--- src/rtl/ram_op_loader_pkg.sv ---
// Shared constants and FSM encoding for the RAM operand loader.
// The widths match the ones used on the MU writeback path.
package ram_op_loader_pkg;

  localparam int DATA_W = 18;
  localparam int ADDR_W = 8;
  localparam int LANES  = 4;
  localparam int RAM_W  = 32;
  localparam int GRP_W  = 6;
  localparam int IDX_W  = 2;

  typedef enum logic [1:0] {
    IDLE    = 2'd0,
    READ    = 2'd1,
    DRAIN   = 2'd2,
    PRESENT = 2'd3
  } state_e;

endpackage

--- src/rtl/ram_op_loader_lane_bank.sv ---
// Four operand lane registers (MU1..MU4), written one lane at a time.
// The registers are not cleared between runs, so they keep the last group.
module op_lane_bank
  import ram_op_loader_pkg::*;
(
  input  logic              clk,
  input  logic              rst,
  input  logic              wr_en,
  input  logic [IDX_W-1:0]  wr_lane,
  input  logic [DATA_W-1:0] wr_data,
  output logic [DATA_W-1:0] op1,
  output logic [DATA_W-1:0] op2,
  output logic [DATA_W-1:0] op3,
  output logic [DATA_W-1:0] op4
);

  always_ff @(posedge clk or negedge rst) begin
    if (!rst) begin
      op1 <= '0;
      op2 <= '0;
      op3 <= '0;
      op4 <= '0;
    end else if (wr_en) begin
      case (wr_lane)
        2'd0:    op1 <= wr_data;
        2'd1:    op2 <= wr_data;
        2'd2:    op3 <= wr_data;
        default: op4 <= wr_data;
      endcase
    end
  end

endmodule

--- src/rtl/ram_op_loader.sv ---
// Fetches 4-word operand groups from the data RAM into the MU lane registers
// and offers each group to the MAC array over a valid/ready handshake.
module ram_op_loader
  import ram_op_loader_pkg::*;
(
  input  logic              clk,
  input  logic              rst,
  input  logic              start,
  input  logic [ADDR_W-1:0] base_addr,
  input  logic [GRP_W-1:0]  num_groups,
  output logic              ram_en,
  output logic [ADDR_W-1:0] address,
  input  logic [RAM_W-1:0]  dataRAM,
  output logic [DATA_W-1:0] op1,
  output logic [DATA_W-1:0] op2,
  output logic [DATA_W-1:0] op3,
  output logic [DATA_W-1:0] op4,
  output logic              op_valid,
  input  logic              op_ready,
  output logic              busy,
  output logic              done,
  output state_e            dbg_state
);

  // Handshake: a group moves on any rising edge where op_valid and op_ready are
  // both high; op_valid never drops and op1..op4 never change until that edge.

  state_e             state_q, state_d;
  logic [ADDR_W-1:0]  addr_q;
  logic [IDX_W-1:0]   idx_q;
  logic [GRP_W-1:0]   grp_q;
  logic               cap_en_q;
  logic [IDX_W-1:0]   cap_idx_q;
  logic               done_q;
  logic               unused_hi;

  assign unused_hi = ^dataRAM[RAM_W-1:DATA_W];

  always_ff @(posedge clk or negedge rst) begin
    if (!rst) state_q <= IDLE;
    else      state_q <= state_d;
  end

  always_comb begin
    state_d  = state_q;
    ram_en   = 1'b0;
    op_valid = 1'b0;
    case (state_q)
      IDLE:    if (start && (num_groups != '0)) state_d = READ;
      READ: begin
        ram_en = 1'b1;
        if (idx_q == 2'd3) state_d = DRAIN;
      end
      DRAIN:   state_d = PRESENT;
      PRESENT: begin
        op_valid = 1'b1;
        if (op_ready) state_d = (grp_q == 6'd1) ? IDLE : READ;
      end
      default: state_d = IDLE;
    endcase
  end

  // addr stops on the last word of a group so address holds it while ram_en
  // is low; the step to the next group's first word happens on the transfer.
  always_ff @(posedge clk or negedge rst) begin
    if (!rst) begin
      addr_q    <= '0;
      idx_q     <= '0;
      grp_q     <= '0;
      cap_en_q  <= 1'b0;
      cap_idx_q <= '0;
      done_q    <= 1'b0;
    end else begin
      done_q    <= 1'b0;
      cap_en_q  <= ram_en;
      cap_idx_q <= idx_q;
      case (state_q)
        IDLE: begin
          if (start) begin
            if (num_groups != '0) begin
              addr_q <= base_addr;
              grp_q  <= num_groups;
              idx_q  <= '0;
            end else begin
              done_q <= 1'b1;
            end
          end
        end
        READ: begin
          idx_q <= idx_q + 2'd1;
          if (idx_q != 2'd3) addr_q <= addr_q + 8'd1;
        end
        PRESENT: begin
          if (op_ready) begin
            grp_q <= grp_q - 6'd1;
            if (grp_q == 6'd1) begin
              done_q <= 1'b1;
            end else begin
              idx_q  <= '0;
              addr_q <= addr_q + 8'd1;
            end
          end
        end
        default: ;
      endcase
    end
  end

  op_lane_bank u_lanes (
    .clk     (clk),
    .rst     (rst),
    .wr_en   (cap_en_q),
    .wr_lane (cap_idx_q),
    .wr_data (dataRAM[DATA_W-1:0]),
    .op1     (op1),
    .op2     (op2),
    .op3     (op3),
    .op4     (op4)
  );

  assign address   = addr_q;
  assign busy      = (state_q != IDLE);
  assign done      = done_q;
  assign dbg_state = state_q;

endmodule
--- config.mk ---
export PLATFORM = asap7
export DESIGN_NAME = ram_op_loader
export DESIGN_NICKNAME = d
export VERILOG_FILES = /design/src/rtl/ram_op_loader_pkg.sv /design/src/rtl/ram_op_loader_lane_bank.sv /design/src/rtl/ram_op_loader.sv
export SDC_FILE = /design/constraint.sdc
export NUM_CORES = 1
export LEC_CHECK = 0
export ABC_AREA = 1
export ABC_CLOCK_PERIOD_IN_PS = 348
export BUFFER_PORTS_ARGS = -buffer_cell BUFx3_ASAP7_75t_R
export CAP_MARGIN = 20
export CORE_MARGIN = 2
export CORE_UTILIZATION = 45
export CORNER = TC
export DETAILED_ROUTE_END_ITERATION = 12
export PLACE_DENSITY = 0.7
export RECOVER_POWER = 25
export SETUP_SLACK_MARGIN = 30.0
export SKIP_CTS_REPAIR_TIMING = 1
export SYNTH_ARGS = -nofsm -noshare
export SYNTH_HDL_FRONTEND = slang
export SYNTH_SLANG_ARGS = --single-unit
--- constraint.sdc ---
# times in ps, capacitances in fF
create_clock -name clk -period 348 [get_ports clk]
set_input_delay 34.8 -clock clk [delete_from_list [all_inputs] [get_ports clk]]
set_output_delay 34.8 -clock clk [all_outputs]
set_load 2 [all_outputs]
==> results of run 1 <==
-- report_power, final --
| part | switching [uW] | internal [uW] |
|---|---|---|
| combinational | 515 | 463 |
| clock | 103 | 106 |
| sequential | 89.4 | 529 |
| total | 707 | 1100 |
-- metal layers --
metal,track usage,part of all wire,wire length [um]
M2,0.148,0.37,549
M3,0.137,0.48,720
M4,0.0274,0.11,164
M5,0.0225,0.039,59
M6,0,0,0
M7,0,0,0
-- final cells by class --
| type | instances | area share |
|---|---|---|
| Inverter | 119 | 0.0617 |
| Timing Repair Buffer | 160 | 0.154 |
| Clock inverter | 1 | 0.000818 |
| Sequential cell | 94 | 0.400 |
| Tie cell | 94 | 0.0461 |
| Clock buffer | 15 | 0.0219 |
| Multi-Input combinational cell | 264 | 0.286 |
| Tap cell | 90 | 0.0295 |
-- worst register-to-register path, stage by stage, from the launching register on --
cell and delay, ps:
DFFASRHQNx1 66, BUFx3 27, NAND2x2 15, INVx4 10
NAND2x2 10, OAI21x1 31, NOR2x2 44, NAND2x2 30
INVx4 16, OAI21x1 14
-- cell families (layout without fill, tap and decap cells) --
group,after synthesis,after routing,share of synthesized area
AOI/OAI and AO/OA,122,122,0.169
buffers and inverters,139,295,0.107
xor gates and xnor gates,8,8,0.0187
other,1,94,0.000638
DFF,94,94,0.520
and+or+nand+nor,134,134,0.185
-- flip-flops by register name, summed over array words and instances, names as in the netlist --
name,cells
u_lanes.op3,18
cap_idx_q,2
grp_q,6
done,1
cap_en_q,1
address,8
idx_q,2
u_lanes.op1,18
u_lanes.op2,18
dbg_state,2
u_lanes.op4,18
-- final timing paths --
check / to / slack, ps
max in group asynchronous: u_lanes.op2[17] / 127
hold reg to reg: idx_q[1] / 60
min in group asynchronous: u_lanes.op3[10] / 19
setup reg to reg: address[1] / 66
setup / recovery: op_valid / 48
hold / removal: u_lanes.op3[5] / 4
-- cell usage in the layout (no fill, tap or decap), drive strengths merged --
master / synthesis / routed
NAND3: 7 / 7
INV: 119 / 120
AND4: 1 / 1
NOR2: 94 / 94
OR3: 3 / 3
AND3: 4 / 4
DFFASRHQN: 94 / 94
NAND2: 12 / 12
XNOR2: 1 / 1
XOR2: 7 / 7
OAI21: 17 / 17
AO32: 1 / 1
AND2: 10 / 10
TIEHI: 1 / 94
AO21: 91 / 91
AOI21: 13 / 13
OR2: 2 / 2
NOR3: 1 / 1
BUF: 20 / 175
-- through the flow --
step	setup WS (ps)	cells	total power, uW	utilization	hold WS [ps]
2_1_floorplan	71.9	591	1310	-	13.6
3_3_place_gp	48.8	792	1590	0.570	60.3
3_5_place_dp	47.2	792	1600	0.570	60.7
4_1_cts	3.88	808	1810	0.584	-15.0
5_1_grt	32.3	837	1880	0.598	0.547
6_report	47.7	837	1810	0.598	4.33
==> out/results.ini, run 1 <==
[status]
outcome=complete, no violations

[setup_path]
crit_type=reg2out
cpLargestDelayFamily=buffers and inverters
setup.worst_path.start=dbg_state[0]
crit_arrival_ps=266
r2r-start=dbg_state[0]
crit_path_end_kind=output port
rr_worst_depth=9
crit_cells=6
max_stage_delay_ps=68
critPathMostFrequentCell=BUFx3
crit_fanout=17
slowest_stage=DFFASRHQNx1
cp.buffers_inverters=5
start_kind=register
cp.required_ps=313
crit_chain=BUFx6f -> INVx8 -> NAND2x1 -> BUFx3 -> INVx2 -> BUFx3

[synth]
yosys_register_bits=94
synth_top_area_frac=0.520
async_reset_ff_frac=1.00
ys_types=26
synthTopCellsByArea=DFFASRHQNx1, NOR2x1, AO21x1, INVx1, OAI21x1
syn_avg_cell_area_sq_um=0.138
yosys-top-cells-count=INVx1, DFFASRHQNx1, NOR2x1
yosysMostFrequentCell=INVx1
synth_warnings=1
yosysTopAreaCell=DFFASRHQNx1
synth_ff_type=DFFASRHQNx1
ys_seq_area_frac=0.520
synthCells=498
syn_area_sq_um=68.5

[finish]
multiInputGateArea_sq_um=25.5
design_area_sq_um=89.1
finalNetCount=792
n_antenna_cell=0
fill_cells=832
area_delta_synth_final_pct=30.0
layout-drive-gt1-share=0.281
ff_latch_area_sq_um=35.6

[place]
placed_area_sq_um=85.0
dp.final_hpwl_mm=1.16
place.gp.congestion=0.543
portBuffers=121

[route]
ant_nets=0
drc=0
routed-via-count=4845
avgRoutedWirePerCell_um=1.78
vias_per_cell=5.79
postRouteWirelength_mm=1.49
drtPass1Iterations=4
drtIter0Drc=140

[floorplan]
die-width_um=16.3
rows=45
core_area_sq_um=149
initial_core_util=0.460
ios=136
die_h_um=16.3
dieArea_sq_um=267

[sta]
tightest_slew_ps=253
period_needed_ps=300
rsz0062_at_grt=no
slew_violations=0
fin_crit_sh=0.863
setup_tns_ps=0
fin_worst_skew_ps=4.48
hold_viol=0
fmax_mhz=3330
setup_violations=0
relSlewSlack=0.209

[power_and_ir_drop]
power_leakage_uw=0.0589
irDropWorstVdd_mv=4.04
p_per_area_nw_per_um2=20300

[global_routing]
grt_pass1_vias=4502
grt_max_degree=54
grt_pass1_wl_mm=2.32
grt_overflow=0
grt_use_total=0.0684

[flow_run]
cap_violations=0

[hold_path]
hold_class=in2reg
hold_depth=3
worstHoldStart=dataRAM[5]

[clocking]
cts-root-buf=BUFx4
clk_latency_ps=66
clock_path_buffers=2
path_clk_slew_ps=27
cts_tree=built
cts_sinks=94
htreeDepth=3
numCtsBuffers=9

No activity file was read; power rests on OpenSTA's default activity.
==> run 2: changes to the inputs <==
--- a/config.mk
+++ b/config.mk
@@ -9,11 +9,13 @@
 export ABC_CLOCK_PERIOD_IN_PS = 348
 export BUFFER_PORTS_ARGS = -buffer_cell BUFx3_ASAP7_75t_R
 export CAP_MARGIN = 20
+export CELL_PAD_IN_SITES_DETAIL_PLACEMENT = 0
+export CELL_PAD_IN_SITES_GLOBAL_PLACEMENT = 1
 export CORE_MARGIN = 2
-export CORE_UTILIZATION = 45
+export CORE_UTILIZATION = 42
 export CORNER = TC
 export DETAILED_ROUTE_END_ITERATION = 12
-export PLACE_DENSITY = 0.7
+export PLACE_DENSITY_LB_ADDON = 0.1
 export RECOVER_POWER = 25
 export SETUP_SLACK_MARGIN = 30.0
 export SKIP_CTS_REPAIR_TIMING = 1
==> out/results.ini, run 2 (synthesis results as in run 1) <==
[sta]
relSlewSlack=0.0527
period_needed_ps=306
tightest_slew_ps=303
fmax_mhz=3270
setup_tns_ps=0
setup_violations=0
hold_viol=0
holdWs_ps=3.13
rsz0062_at_grt=yes
fin_crit_sh=0.879
slew_violations=0
fin_worst_skew_ps=3.99

[global_routing]
grt_max_degree=64
grt_use_total=0.0639
grt_overflow=0
grt_pass1_wl_mm=2.32
grt_pass1_vias=4419

[route]
vias_per_cell=5.71
drc=0
avgRoutedWirePerCell_um=1.77
drtPass1Iterations=3
routed-via-count=4839
drtIter0Drc=113
ant_nets=0
postRouteWirelength_mm=1.51

[setup_path]
critPathMostFrequentCell=BUFx3
crit_chain=INVx8 -> NAND2x1 -> BUFx3 -> INVx2 -> BUFx3
max_stage_delay_ps=87
regToRegSetupSlack_ps=51
slowest_stage=DFFASRHQNx1
crit_path_end_kind=output port
cp.required_ps=313
crit_fanout=17
crit_type=reg2out
crit_arrival_ps=271
rr_worst_depth=8
worstReg2RegEnd=address[2]
r2r-start=dbg_state[0]
start_kind=register

[clocking]
cts_sinks=94
cts_tree=built
cts-root-buf=BUFx4
clock_path_buffers=2
numCtsBuffers=9
clk_latency_ps=65
htreeDepth=3
path_clk_slew_ps=29

[power_and_ir_drop]
swShare=0.400
power_leakage_uw=0.0589
irDropWorstVdd_mv=3.81
power_report.internal_total_uw=1080
p_per_area_nw_per_um2=20100
p_comb_frac=0.553
clock_power_share=0.100
p_sw_uw=720
p_seq_frac=0.346

[floorplan]
dieArea_sq_um=281
ios=136
die-width_um=16.8
initial_core_util=0.435
rows=46
core_area_sq_um=158
die_h_um=16.8

[hold_path]
hold_depth=3
worstHoldStart=dataRAM[8]
min_to=u_lanes.op2[8]
hold_class=in2reg

[flow_run]
cap_violations=0

[finish]
n_antenna_cell=0
area_delta_synth_final_pct=30.6
finalNetCount=801
layout_common_cells=BUFx3, INVx1, DFFASRHQNx1, TIEHIx1, NOR2x1
final_common_cell=BUFx3
fill_cells=941
layout-drive-gt1-share=0.290
design_area_sq_um=89.5

[place]
portBuffers=121
dp.final_hpwl_mm=1.14
placed_area_sq_um=84.9
place.gp.congestion=0.538

[status]
outcome=complete, no violations

-- run 2: cell types whose count changed in the layout (fill, tap and decap cells not counted) --
| cell | previous run | this run |
|---|---|---|
| BUFx8 | 2 | 0 |
| BUFx6f | 2 | 1 |
| BUFx2 | 30 | 34 |
| INVx4 | 2 | 3 |
| BUFx10 | 3 | 1 |
| BUFx3 | 129 | 136 |
| INVx5 | 0 | 2 |
-- run 2: worst max path at each step --
stage | startpoint | endpoint | slack, ps | cells past startpoint
floorplan | dbg_state[0] | address[1] | 72 | 9
global placement | dbg_state[0] | address[1] | 33 | 8
CTS | dbg_state[0] | op_valid | 9 | 5
detailed placement | dbg_state[0] | address[1] | 30 | 8
finish | dbg_state[0] | op_valid | 42 | 5
global route | dbg_state[0] | op_valid | 28 | 5
-- run 2: power groups by stage --
stage               logic (uW)  clock network, uW  registers (uW)
floorplan                  694                  0             620
global placement           956                  0             638
detailed placement         963                  0             640
CTS                        966                184             630
global route              1050                194             633
finish                     996                181             624
-- run 2: through the flow --
stage / setup WS (ps) / util / total power (uW) / std cells
finish: 42.2 / 0.568 / 1800 / 848
global route: 28.0 / 0.568 / 1880 / 848
CTS: 9.18 / 0.549 / 1780 / 809
detailed placement: 29.7 / 0.538 / 1600 / 793
global placement: 32.8 / 0.538 / 1590 / 793
floorplan: 71.9 / - / 1310 / 591
-- run 2: critical path: cells and delay by family, from the launching register on --
kind / cells / cell delay [ps]
buffers and inverters: 4 / 96
AND/OR/NAND/NOR: 1 / 21
flip-flops: 1 / 87
-- run 2: routing by layer --
| metal | vias up | routed length (um) | track usage |
|---|---|---|---|
| M7 | - | 0 | 0 |
| M3 | 210 | 752 | 0.134 |
| M2 | 2641 | 578 | 0.132 |
| M6 | 0 | 0 | 0 |
| M4 | 78 | 103 | 0.0221 |
| M5 | 0 | 71 | 0.0232 |
| M1 | 1910 | - | - |
-- run 2: area by class of cell --
type | count | area, sq um | area share
clock buffers | 12 | 1.27 | 0.0142
clock inverters | 4 | 0.365 | 0.00407
inverters | 119 | 5.50 | 0.0614
multi-input cells | 264 | 25.5 | 0.285
flip-flops and latches | 94 | 35.6 | 0.398
well taps | 92 | 2.68 | 0.0300
tie cells | 94 | 4.11 | 0.0460
repair buffers | 169 | 14.4 | 0.161
==> run 3: changes to the inputs <==
==> constraint.sdc (replaced) <==
# times in ps, capacitances in fF
create_clock -name clk -period 348 [get_ports clk]
set_input_delay 17.4 -clock clk [delete_from_list [all_inputs] [get_ports clk]]
set_output_delay 17.4 -clock clk [all_outputs]
set_load 2 [all_outputs]
==> out/results.ini, run 3 (synthesis results as in run 1) <==
[sta]
relSlewSlack=0.238
fmax_mhz=3370
setup_tns_ps=0
period_needed_ps=297
holdWs_ps=2.48
slew_violations=0
fin_crit_sh=0.853
setup_violations=0
fin_worst_skew_ps=4.14
hold_viol=0
rsz0062_at_grt=no
tightest_slew_ps=244

[floorplan]
dieArea_sq_um=281
rows=46
initial_core_util=0.435
die_h_um=16.8
die-width_um=16.8
core_area_sq_um=158
ios=136

[setup_path]
critPathMostFrequentCell=NAND2x2
crit_arrival_ps=345
start_kind=register
max_stage_delay_ps=82
rr_worst_depth=9
cp.buffers_inverters=3
slowest_stage=DFFASRHQNx1
crit_type=reg2reg
cpLargestDelayFamily=simple AND/OR/NAND/NOR gates
crit_fanout=9
cp.required_ps=396
crit_path_end_kind=register
crit_cells=9
crit_chain=BUFx6f -> NAND2x2 -> INVx4 -> NAND2x2 -> OAI21x1 -> NOR2x2 -> NAND2x2 -> INVx4 -> AOI21x1

[status]
outcome=complete, no violations

[power_and_ir_drop]
irDropWorstVdd_mv=4.21
power_leakage_uw=0.0610
p_total_uw=1810
p_per_area_nw_per_um2=19800

[finish]
layout-drive-gt1-share=0.311
layout_common_cells=BUFx3, INVx1, DFFASRHQNx1, TIEHIx1, NOR2x1
design_area_sq_um=91.5
final_common_cell=BUFx3
area_delta_synth_final_pct=33.6
ff_latch_area_sq_um=35.6
finalNetCount=826
fill_cells=900
n_antenna_cell=0
multiInputGateArea_sq_um=25.5

[global_routing]
grt_max_degree=56
grt_use_total=0.0636
grt_overflow=0
grt_pass1_wl_mm=2.30
grt_pass1_vias=4384

[place]
dp.final_hpwl_mm=1.13
placed_area_sq_um=84.9
portBuffers=121
place.gp.congestion=0.542

[clocking]
cts-root-buf=BUFx4
numCtsBuffers=9
clock_path_buffers=2
clk_latency_ps=65
cts_sinks=94
path_clk_slew_ps=27
htreeDepth=3
cts_tree=built

[route]
vias_per_cell=5.68
drtPass1Iterations=4
routed-via-count=4963
postRouteWirelength_mm=1.52
avgRoutedWirePerCell_um=1.74
drtIter0Drc=150
drc=0
ant_nets=0

[hold_path]
hold_class=in2reg
hold_depth=4

[flow_run]
cap_violations=0

## run 3: cell types whose count changed in the layout (fill, tap and decap cells not counted), sizes merged
| cell | change |
|---|---|
| BUF | +26 |
| INV | -1 |
## run 3: where the power goes
group	internal, uW	total, uW	switching, uW
sequential	529	621	92.2
combinational	475	992	516
clock	90.0	199	109
total	1090	1810	717
## run 3: worst reg2reg max path, delay by kind of cell (launching register included)
| family | cells | stage delay [ps] |
|---|---|---|
| AND/OR/NAND/NOR | 4 | 98 |
| AO/OA/AOI/OAI | 2 | 44 |
| flip-flops | 1 | 82 |
| buffers and inverters | 3 | 55 |
## run 3: area by class of cell
cell class	instances	area share
Timing Repair Buffer	194	0.177
Tap cell	92	0.0293
Inverter	119	0.0599
Clock buffer	13	0.0175
Sequential cell	94	0.389
Multi-Input combinational cell	264	0.279
Tie cell	94	0.0449
Clock inverter	3	0.00303
## run 3: path summary, 6_finish.rpt
path	start	to	slack (ps)
worst max-delay path	dbg_state[1]	address[2]	51
worst min-delay path	num_groups[4]	grp_q[4]	2
worst max register to register	dbg_state[1]	address[2]	51
worst min register to register	idx_q[1]	idx_q[1]	60
max in group asynchronous	rst	u_lanes.op4[11]	241
min in group asynchronous	rst	u_lanes.op3[10]	35
## run 3: per-layer routing
metal | wire, um | vias to the layer above | GRT usage | part of all wire
M4 | 121 | 84 | 0.0229 | 0.080
M7 | 0 | - | 0 | 0
M3 | 758 | 224 | 0.129 | 0.50
M6 | 0 | 0 | 0 | 0
M1 | - | 1960 | - | -
M5 | 78 | 0 | 0.0257 | 0.051
M2 | 559 | 2695 | 0.132 | 0.37
## run 3: metrics by stage
stage | setup WS [ps] | utilization | instances
floorplan | 71.9 | - | 591
global route | 39.0 | 0.581 | 873
detailed placement | 28.0 | 0.538 | 793
finish | 51.1 | 0.581 | 873
global placement | 33.4 | 0.538 | 793
CTS | 24.8 | 0.550 | 809
